**config.mk**
```make
export PLATFORM = ihp-sg13g2
export DESIGN_NAME = alu_arbiter
export DESIGN_NICKNAME = d
export VERILOG_FILES = /design/src/rtl/alu_pkg.sv /design/src/rtl/alu_arbiter_rr_arb2.sv /design/src/rtl/alu_arbiter.sv
export SDC_FILE = /design/constraint.sdc
export NUM_CORES = 1
export LEC_CHECK = 0
export ABC_CLOCK_PERIOD_IN_PS = 2200
export BUFFER_PORTS_ARGS = -buffer_cell sg13g2_buf_2
export CORE_AREA = 18 18 81 84
export CTS_CLUSTER_SIZE = 5
export DETAILED_ROUTE_END_ITERATION = 10
export DIE_AREA = 0 0 99 102
export PLACE_DENSITY = 0.88
export REMOVE_ABC_BUFFERS = 1
export SETUP_SLACK_MARGIN = 0.1
export SLEW_MARGIN = 30
export SYNTH_ARGS = -nofsm -noshare
export SYNTH_HDL_FRONTEND = slang
export SYNTH_SLANG_ARGS = --single-unit
```
**constraint.sdc**
```tcl
create_clock -name clk -period 2.2 [get_ports clk]
set_input_delay 0.44 -clock clk [delete_from_list [all_inputs] [get_ports clk]]
set_output_delay 0.44 -clock clk [all_outputs]
set_load 0.01 [all_outputs]
```
**src/rtl/alu_pkg.sv**
```systemverilog
// alu_pkg: op encodings, default ALU latency and controller state encoding for alu_arbiter.
package alu_pkg;

    localparam logic [1:0] OP_ADD = 2'b00;
    localparam logic [1:0] OP_SUB = 2'b01;
    localparam logic [1:0] OP_AND = 2'b10;
    localparam logic [1:0] OP_OR  = 2'b11;

    localparam int ALU_LAT_DEF = 2;

    typedef enum logic [1:0] {
        IDLE = 2'd0,
        WAIT = 2'd1,
        RESP = 2'd2
    } state_t;

endpackage

```
**src/rtl/alu_arbiter_rr_arb2.sv**
```systemverilog
// rr_arb2: 2-way round-robin grant; ptr picks the winner only when both requesters are valid.
module rr_arb2 (
    input  logic [1:0] valid,
    input  logic       ptr,
    output logic [1:0] gnt,
    output logic       idx
);

    assign idx = (&valid) ? ptr : valid[1];
    assign gnt = (|valid) ? (idx ? 2'b10 : 2'b01) : 2'b00;

endmodule

```
**src/rtl/alu_arbiter.sv**
```systemverilog
// alu_arbiter: shares one pipelined 4-bit alu between two requesters with round-robin
// grant, fixed-latency result capture and a back-pressured tagged response channel.
module alu_arbiter
    import alu_pkg::*;
#(
    parameter int ALU_LAT = ALU_LAT_DEF
) (
    input  logic       clk,
    input  logic       rst_n,
    input  logic [1:0] req_valid,
    output logic [1:0] req_ready,
    input  logic [3:0] req_op,
    input  logic [7:0] req_a,
    input  logic [7:0] req_b,
    output logic       rsp_valid,
    input  logic       rsp_ready,
    output logic       rsp_id,
    output logic [3:0] rsp_y,
    output logic       rsp_carry,
    output logic [1:0] alu_op,
    output logic [3:0] alu_a,
    output logic [3:0] alu_b,
    input  logic [3:0] alu_y,
    input  logic       alu_carry
);

    localparam int CW = $clog2(ALU_LAT + 2);

    state_t        state, state_nx;
    logic          ptr, owner, idx, acc, done;
    logic [1:0]    gnt;
    logic [CW-1:0] cnt;

    rr_arb2 u_arb (
        .valid (req_valid),
        .ptr   (ptr),
        .gnt   (gnt),
        .idx   (idx)
    );

    assign req_ready = (state == IDLE) ? gnt : 2'b00;
    assign acc       = |(req_valid & req_ready);
    assign done      = (state == WAIT) && (cnt == '0);

    always_comb begin
        state_nx = state;
        state_nx = acc ? WAIT
                 : done ? RESP
                 : (state == RESP && rsp_ready) ? IDLE
                 : state;
    end

    always_ff @(posedge clk or negedge rst_n) begin
        if (!rst_n) state <= IDLE;
        else        state <= state_nx;
    end

    // The alu pipeline is not reset, so alu_y is only sampled on the done edge.
    always_ff @(posedge clk or negedge rst_n) begin
        if (!rst_n) begin
            ptr       <= 1'b0;
            owner     <= 1'b0;
            cnt       <= '0;
            alu_op    <= 2'b00;
            alu_a     <= 4'h0;
            alu_b     <= 4'h0;
            rsp_valid <= 1'b0;
            rsp_id    <= 1'b0;
            rsp_y     <= 4'h0;
            rsp_carry <= 1'b0;
        end else begin
            if (acc) begin
                alu_op <= idx ? req_op[3:2] : req_op[1:0];
                alu_a  <= idx ? req_a[7:4]  : req_a[3:0];
                alu_b  <= idx ? req_b[7:4]  : req_b[3:0];
                owner  <= idx;
                cnt    <= CW'(ALU_LAT);
                ptr    <= ~idx;
            end
            if (state == WAIT && cnt != '0) cnt <= cnt - 1'b1;
            if (done) begin
                rsp_y     <= alu_y;
                rsp_carry <= alu_carry;
                rsp_id    <= owner;
                rsp_valid <= 1'b1;
            end
            if (state == RESP && rsp_ready) rsp_valid <= 1'b0;
        end
    end

endmodule

```
== After elaboration in Yosys (flattened, before gate mapping) ==
Cells that the tools add are included.

* Flip-flop bits (word level): 23
* Input port bits: 30
* Output and inout port bits: 19

* Add/sub/neg operators: 1
* Equal/unequal tests: 2
* Mux-type cells: 14
* Bitwise gates (word level): 2
* Reduce and logical (&&, ||, !) cells: 12

{| class="wikitable"
|+ Operator list
! kind !! number
|-
| 2-bit two-way mux || 9
|-
| 4-bit two-way mux || 2
|-
| 2-bit nonzero test || 3
|-
| 2-bit zero test || 2
|-
| 2-bit OR reduction || 2
|-
| 1-bit logical AND || 3
|-
| 1-bit two-way mux || 3
|-
| 3-bit nonzero test || 1
|-
| 2-bit bitwise AND || 1
|-
| 2-bit by 1-bit == test with 1-bit output (second input constant) || 1
|-
| 2-bit == test (second input constant) || 1
|-
| 2-bit AND reduction || 1
|-
| 2-bit by 1-bit subtractor with 2-bit output (second input constant) || 1
|-
| 1-bit NOT || 1
|}

== Longest topological paths before layout ==
Gate-level depths: netlist (run 1).

* Depth after elaboration: 9
* Gate-level depth with buffers: 5
* Depth with buffers taken out: 5

== Modules after synthesis ==
A second synthesis (run 1) with hierarchy kept.

* Cell total of the unflattened synthesis: 82
* Area, all modules: 1957.7 um^2

{| class="wikitable"
|+ By module, submodules not included
! module !! instances !! cells each !! area each (um^2)
|-
| alu_arbiter || 1 || 77 || 1917.8
|-
| rr_arb2 || 1 || 5 || 39.9
|}

== Worst setup path before layout (run 1) ==
No wires, ideal clock.

* Kind: input to output
* Start: in req_valid[0]
* End: out req_ready[0]
* Arrival: 0.801 ns
* Setup slack: 0.959 ns
* Stages: 3
* Buffers on the path: 0
* Cells stage by stage: o21ai_1 > nand2b_1 > inv_1

* Word-level cells in the longest chain between the ends: 5
* Elaborated cells on any way between the ends: 6
* Those cells by class: 4 x mux; 2 x reduce/logical

{| class="wikitable"
|+ RTL lines
! element !! line !! source
|-
| start: declaration || alu_arbiter.sv:10 || <nowiki>input logic [1:0] req_valid,</nowiki>
|-
| 2-bit AND reduction || alu_arbiter_rr_arb2.sv:9 || <nowiki>assign idx = (&valid) ? ptr : valid[1];</nowiki>
|-
| 1-bit two-way mux || alu_arbiter_rr_arb2.sv:9 ||
|-
| 2-bit two-way mux || alu_arbiter_rr_arb2.sv:10 || <nowiki>assign gnt = (|valid) ? (idx ? 2'b10 : 2'b01) : 2'b00;</nowiki>
|-
| 2-bit two-way mux (*) || alu_arbiter_rr_arb2.sv:10 ||
|-
| 2-bit two-way mux (*) || alu_arbiter.sv:41 || <nowiki>assign req_ready = (state == IDLE) ? gnt : 2'b00;</nowiki>
|-
| end: declaration || alu_arbiter.sv:11 || <nowiki>output logic [1:0] req_ready,</nowiki>
|}

Every way passes the cells marked *; elsewhere a longest branch is shown, timed or not.

== Worst setup path in the final report (run 1) ==
Same ends and word-level chain as after synthesis.

==> results list, run 1 <==
- TritonCTS created 5 clock buffers.
* Overall die area: 10100 µm²
* Number of nets with antenna violations after routing: 0
* Count of antenna diodes in the layout: 0
- Summed over all failing endpoints, the final setup total negative slack is 0 ns.
* R2r setup slk: 1.00 ns
- The run finished with clean final reports.
* Most heavily used metal layer in global routing: Metal2
- In the final design database the tool counted 181 nets.
- Cell internal pwr: 0.00112 W
- In this run the critical register-to-register path is launched from state[0].
- Crit path arrival time: 1.00 ns
- After clock tree synthesis, the clock-pin slew on the worst setup and hold paths is 0.06 ns.
- Ratio of cells with drive above 1 in the final layout: 37.3%
- The congestion estimate from routability-driven global placement came to 0.516.
* Slew at the pin with the worst max-slew slack: 0.197 ns
- Overflow left after global routing: 0
- Register area share after synthesis: 62.8%
* Number of well-tap cells placed: 0
- In the routed layout, each cell is associated on average with a via count of 5.51.
* IO Port Bufs: 48
- Detailed Place HPWL: 3210 µm
- Between clock sinks in the finished design, the worst skew comes to 0.00775 ns.
- Number of cells produced by synthesis: 92
- Measured along the y axis, the die boundary spans 102 µm.
- Headroom to the max-slew limit came out at 92.1%.
- Via count: 827
- Count of yosys warnings during synthesis: 1
- Largest cells by area after synthesis: dfrbpq_1 63%, mux2_1 6.1%, a22oi_1 6.0%
* Row Count: 17
- The max-slew violation total from the final report was 0.
- Global routing used 0% of the available Metal4 tracks.
* R2r worst-path depth: 7
- Die width: 99 µm
- The first TritonRoute pass finished after 4 iterations.
- Of all nets on the critical path, the largest fanout is 8.
* CTS tree: built
* Register cell area after layout: 1130 µm²
- Number of global-route vias before repair: 898
- Number of max-fanout violations in the final report: 0
- Worst setup path startpoint: req_valid[0]
- Clock power frac: 8.7%
- Cell Area, Synth: 1790 µm²
- The region available for standard cell placement spans 4010 µm².
- Counting the fill cells in the layout gives 213.
- # IOs: 49
* Global-route total usage across every layer: 5.56%
* Leak pwr: 121 nW
* Drt wl/cell: 25.3 µm
* Seq cells post-synth: 23
- Combinational cell fraction of total power: 30.6%
* Residual DRC count: 0
- Setup violations remaining at the end of the flow were counted as 0.
- Across the VDD grid, the largest voltage drop is 7500 µV.
* Worst flop-to-flop path endpoint: alu_a[0]
* Switch share: 24.9%
* Period minus WS final: 1.44 ns
- Initial standard-cell utilization of the core: 44.8%
* Metal3 Resource Use GR: 8.55%
- The synthesized netlist contains 18 unique library cells.
* Required time of the critical path: 1.76 ns
- The tree is rooted in a buf_2.
- Ratio of total power to cell area: 645 nW/µm²
- Global-route wire length before repair: 6060 µm
- Overall power consumption after layout is estimated at 0.00149 W.
- Buffers inserted to repair hold after CTS numbered 0.
- Initial antenna violation count: 0
- Pin count of the biggest net entering global routing: 9
* Fin. Hold Viols: 0
- Post-cts sizing count: 0
- The largest total area in the synthesized netlist belongs to dfrbpq_1.
- Violation count after the first detailed-route iteration: 29
- Max-cap violations in this run came to 0.
- Critical Path End Type: output pin
- Metal2 track demand over resource: 14.2%
- Fraction of synthesized cell area taken by the top area cell type: 62.8%
* Final Cycle Share: 65.6%
- In this run the post-CTS setup repair buffer count came out at 0.
- The critical path ends at req_ready[0].
* Max frequency: 0.693 GHz
* Number of instances on the worst hold path: 2
- Worst-skew pair later-pin latency: 0.19 ns
- Area grow syn2layout: 28.6%
- CTS built an H-tree with a depth of 2.
- RSZ-0062 raised after global routing: no
* Total wirelength of the detailed-routed design: 3800 µm
- CTS Buffer Depth: 2
- Mapped Avg Cell Area: 19.5 µm²
- Worst Path Class, Setup: in2out
- In this run the power spent charging and discharging nets is 0.000371 W.
* Kind of launch point of the worst setup path: input port
- Clock sinks: 23
- Class of the tightest hold or removal check: reg2reg
- Proportion of power drawn by flip-flops and latches: 60.7%
- Multi-input gate area in the final layout: 579 µm²
## layout by cell type (no fill, tap or decap), drive strengths merged
cell type	netlist	layout
a21o	4	4
a21oi	7	7
a22oi	10	10
and2	1	1
and3	1	1
buf	3	60
dfrbpq	23	23
inv	12	13
mux2	6	6
nand2	9	9
nand2b	4	4
nand3	2	2
nor2	1	1
nor3	1	1
o21ai	8	8
## critical path, stage by stage
cell and delay [ns]:
buf_2 0.06, nand2b_1 0.10, nand2_2 0.11, nand2b_1 0.14, inv_1 0.07, buf_2 0.09
## final cells by class
class,instances,area share [%]
Inverter,12,2.83
Sequential cell,23,48.8
Clock buffer,5,1.97
Clock inverter,1,0.236
Multi-Input combinational cell,54,25.1
Timing Repair Buffer,55,21.1
## synthesized netlist by cell type, drive strengths merged
cell,instances
o21ai,8
and3,1
nand2b,4
nand2,9
nor2,1
a21o,4
a21oi,7
inv,12
a22oi,10
buf,3
dfrbpq,23
nand3,2
nor3,1
and2,1
mux2,6
## power groups by stage
| stage | Sequential, W | Clock [W] | Combinational (W) |
|---|---|---|---|
| detailed placement | 0.000917 | 0 | 0.000460 |
| global placement | 0.000911 | 0 | 0.000440 |
| finish | 0.000904 | 0.000129 | 0.000456 |
| global route | 0.000923 | 0.000148 | 0.000512 |
| CTS | 0.000907 | 0.000133 | 0.000462 |
| floorplan | 0.000936 | 0 | 0.000227 |
## registers in the layout, indices dropped and copies added (netlist names)
signal     flops
rsp_y          4
cnt            2
state          2
rsp_carry      1
rsp_id         1
alu_op         2
owner          1
alu_b          4
ptr            1
rsp_valid      1
alu_a          4
## metal layers
metal	share of wire (%)	vias up	wire length [µm]
Metal5	0	-	0
Metal4	0.76	0	29
Metal3	43	8	1630
Metal2	56	369	2140
Metal1	-	450	-
## stage by stage
step	instance area (µm²)	utilization [%]	hold slack [ns]	cells	worst slack [ns]
finish	2310	57.6	0.305	150	0.756
global route	2310	57.6	0.321	150	0.684
CTS	2310	57.6	0.309	150	0.755
detailed placement	2260	56.3	0.290	144	0.741
global placement	2260	56.3	0.286	144	0.795
floorplan	1770	-	0.289	89	0.486
## cells by family (layout without fill, tap and decap cells)
logic type             after synthesis  count (layout)  share of synthesized area [%]
multiplexers                         6               6                           6.07
AO/OA/AOI/OAI                       29              29                           16.5
flip-flops                          23              23                           62.8
AND/OR/NAND/NOR                     19              19                           9.71
buffers and inverters               15              73                           4.96
## worst min-delay path by stage
stage              start   endpoint  slack, ns
2_1_floorplan        ptr        ptr       0.29
3_3_place_gp    alu_a[2]   alu_a[2]       0.29
3_5_place_dp   alu_op[0]  alu_op[0]       0.29
4_1_cts         alu_b[1]   alu_b[1]       0.31
5_1_grt         alu_b[1]   alu_b[1]       0.32
6_report        alu_b[1]   alu_b[1]       0.31
No activity file was read; power rests on OpenSTA's default activity.
==> inputs of run 2 (changes only) <==
--- a/config.mk
+++ b/config.mk
@@ -5,7 +5,7 @@
 export SDC_FILE = /design/constraint.sdc
 export NUM_CORES = 1
 export LEC_CHECK = 0
-export ABC_CLOCK_PERIOD_IN_PS = 2200
+export ABC_CLOCK_PERIOD_IN_PS = 1500
 export BUFFER_PORTS_ARGS = -buffer_cell sg13g2_buf_2
 export CORE_AREA = 18 18 81 84
 export CTS_CLUSTER_SIZE = 5
==> constraint.sdc (replaced) <==
create_clock -name clk -period 1.5 [get_ports clk]
set_input_delay 0.3 -clock clk [delete_from_list [all_inputs] [get_ports clk]]
set_output_delay 0.3 -clock clk [all_outputs]
set_load 0.01 [all_outputs]
==> run 2 against run 1 <==
- cell count rose by 0.67%
- worst hold slack got worse by 0.045 ns
- die area did not move
- register-to-register slack got worse by 0.54 ns
- first-iteration DRC count rose by 55%
- sequential share of layout area fell by 0.15 points
- sequential power rose by 47%
- sequential cell count did not move
==> results list, run 2 (synthesis results as in run 1) <==
* H-tree lvl count: 2 (unchanged)
- Overflow left after global routing: 0 (unchanged)
- Worst Path Class, Setup: reg2out (was in2out)
- Number of hold buffers added after CTS: 0 (unchanged)
- The internal power component was 0.00164 W (was 0.00112 W).
* Final core area utilization: 57.7% (was 57.6%)
- Number of endpoints failing setup at the final stage: 0 (unchanged)
- The effective utilization at floorplan was 44.8% (unchanged).
* Via/cell ratio: 5.41 (was 5.51)
* Number of nets in the layout: 182 (was 181)
- Setup Fix Bufs, Post-CTS: 0 (unchanged)
- The worst hold endpoint is alu_a[1] (was alu_b[1]).
- The combined global-route utilization of all metal layers is 5.79% (was 5.56%).
- Period minus WS final: 1.24 ns
* Ratio of cells with drive above 1 in the final layout: 37.1% (was 37.3%)
- Post-cts sizing count: 0 (unchanged)
- R2r setup slk: 0.46 ns (was 1.00 ns)
- Net switching power: 0.000553 W (was 0.000371 W)
* # IOs: 49 (unchanged)
* Leak pwr: 121 nW (about the same)
* IO Port Bufs: 48 (unchanged)
* Fillers: 214 (was 213)
* RSZ-0062 raised after global routing: no (unchanged)
- Combinational cell fraction of total power: 30.5% (was 30.6%)
- Source of the worst register-to-register timing path: state[1] (was state[0])
* Total wirelength of the detailed-routed design: 3950 µm (was 3800 µm)
* Detailed Place HPWL: 3290 µm (was 3210 µm)
* Fin Hold WS: 0.260 ns (was 0.305 ns)
* Number of global-route vias before repair: 872 (was 898)
- Number of search-and-repair iterations in the first detailed-routing pass: 4 (unchanged)
- Number of nets with antenna violations after routing: 0 (unchanged)
- Clock power frac: 8.9% (was 8.7%)
* Overall die area: 10100 µm² (unchanged)
- The clock buffer count from CTS is 5 (unchanged).
- The number of antenna diodes came to 0 (unchanged).
- Most frequent cells in the layout: 53 x buf_2, 23 x dfrbpq_1, 13 x inv_1, 10 x a22oi_1 (unchanged)
* Worst flop-to-flop path endpoint: rsp_carry (was alu_a[0])
* Area grow syn2layout: 29.0% (was 28.6%)
- The DRC marker count from the first detailed-route iteration came to 45 (was 29).
* CTS tree: built (unchanged)
* Number of instances on the worst hold path: 3 (was 2)
* Final weighted congestion in routability-driven placement: 0.507 (was 0.516)
- Max-slew violations: 0 (unchanged)
- Number of max-fanout violations in the final report: 0 (unchanged)
* R2r worst-path depth: 4 (was 7)
* Crit path arrival time: 0.94 ns (was 1.00 ns)
* Ratio of total power to cell area: 948 nW/µm² (was 645 nW/µm²)
* Proportion of power drawn by flip-flops and latches: 60.6% (was 60.7%)
- The final-report hold violation count came to 0 (unchanged).
- CTS Buffer Depth: 2 (unchanged)
- The global-route wire length before repair came to 6110 µm (was 6060 µm).
* Multi-input gate area in the final layout: 579 µm² (unchanged)
- Pin count of the biggest net entering global routing: 9 (unchanged)
- Drt wl/cell: 26.1 µm (was 25.3 µm)
- Outcome: completed (unchanged)
- The class of the most critical hold timing path was in2reg (was reg2reg).
- The count of clock tree sinks is 23 (unchanged).
* Register clock-pin slew on the reported worst setup and hold paths: 0.07 ns (was 0.06 ns)
- The startpoint of the lowest-slack hold path is req_a[1] (was alu_b[1]).
* Final Cycle Share: 82.5%
- The latest clock arrival within the worst-skew pair came to 0.20 ns (was 0.19 ns).
* Die Height: 102 µm (unchanged)
* Kind of launch point of the worst setup path: flip-flop (was input port)
- The kind of capture point of the worst setup path was an output pin (unchanged).
- Tightest slew margin relative to the limit: 89.6% (was 92.1%)
- Residual DRC count: 0 (unchanged)
* Initial antenna violation count: 0 (unchanged)
- CP Max Fanout: 8 (unchanged)
- The number of rows in the core area is 17 (unchanged).
- The switching portion of total power is 25.2% (was 24.9%).
- The most common library cell in the layout ignoring fill and taps is buf_2 (unchanged).
- Maximum ir drop on the vdd rail: 6610 µV (was 7500 µV)
* Slew at the pin with the worst max-slew slack: 0.261 ns (was 0.197 ns)
- Largest clock skew in the final design: 0.00692 ns (was 0.00775 ns)
* Cell at the root of the clock tree: buf_2 (unchanged)
- Register cell area after layout: 1130 µm² (unchanged)
* Core region area: 4010 µm² (unchanged)
* Die width: 99 µm (unchanged)
* Required time of the critical path: 1.20 ns (was 1.76 ns)
- Total power draw: 0.00220 W (was 0.00149 W)
- Maximum capacitance violations: 0 (unchanged)
* Via count: 817 (was 827)
- Max frequency: 0.808 GHz
* Largest registers in the final layout: alu_a (4), alu_b (4), rsp_y (4) (unchanged)
* Number of well-tap cells placed: 0 (unchanged)
- Final sum of negative setup slack: 0 ns (unchanged)
## run 2: changes by cell type in the layout (fill, tap and decap cells not counted)
cell   previous run  this run
buf_1             7         8
## run 2: cell type report
| class | instances | area share [%] |
|---|---|---|
| Clock buffer | 5 | 1.96 |
| Clock inverter | 1 | 0.235 |
| Inverter | 12 | 2.82 |
| Multi-Input combinational cell | 54 | 25.0 |
| Sequential cell | 23 | 48.7 |
| Timing Repair Buffer | 56 | 21.3 |
## run 2: power by group through the flow
stage          combinational, W  clock, W  sequential [W]
3_5_place_dp           0.000680         0         0.00135
6_report               0.000669  0.000196         0.00133
5_1_grt                0.000750  0.000229         0.00135
2_1_floorplan          0.000333         0         0.00137
4_1_cts                0.000681  0.000198         0.00133
3_3_place_gp           0.000652         0         0.00134
## run 2: per-stage QoR
step	std cells	setup WS (ns)	instance area (µm²)
floorplan	89	0.0657	1770
global placement	145	0.370	2260
global route	151	0.127	2320
detailed placement	145	0.331	2260
CTS	151	0.257	2320
finish	151	0.263	2320
## run 2: worst max path at each step
stage / from / to / slack (ns) / depth (start not counted)
floorplan: req_valid[0] / req_ready[0] / 0.07 / 3
global placement: req_valid[0] / req_ready[0] / 0.37 / 6
detailed placement: req_valid[0] / req_ready[0] / 0.33 / 6
CTS: ptr / req_ready[0] / 0.26 / 5
global route: state[0] / req_ready[0] / 0.13 / 5
finish: ptr / req_ready[0] / 0.26 / 5
## run 2: worst max-delay path: stages, from the launching register on
cell,delay (ns)
dfrbpq_1,0.20
nand2b_1,0.12
nand2_2,0.11
nand2b_1,0.14
inv_1,0.07
buf_2,0.09
## run 2: per-layer routing
layer / vias up / wire (µm) / part of all wire, % / track usage, %
Metal1: 455 / - / - / -
Metal2: 362 / 2270 / 58 / 14.9
Metal3: 0 / 1670 / 42 / 8.88
Metal4: 0 / 0 / 0 / 0
Metal5: - / 0 / 0 / 0
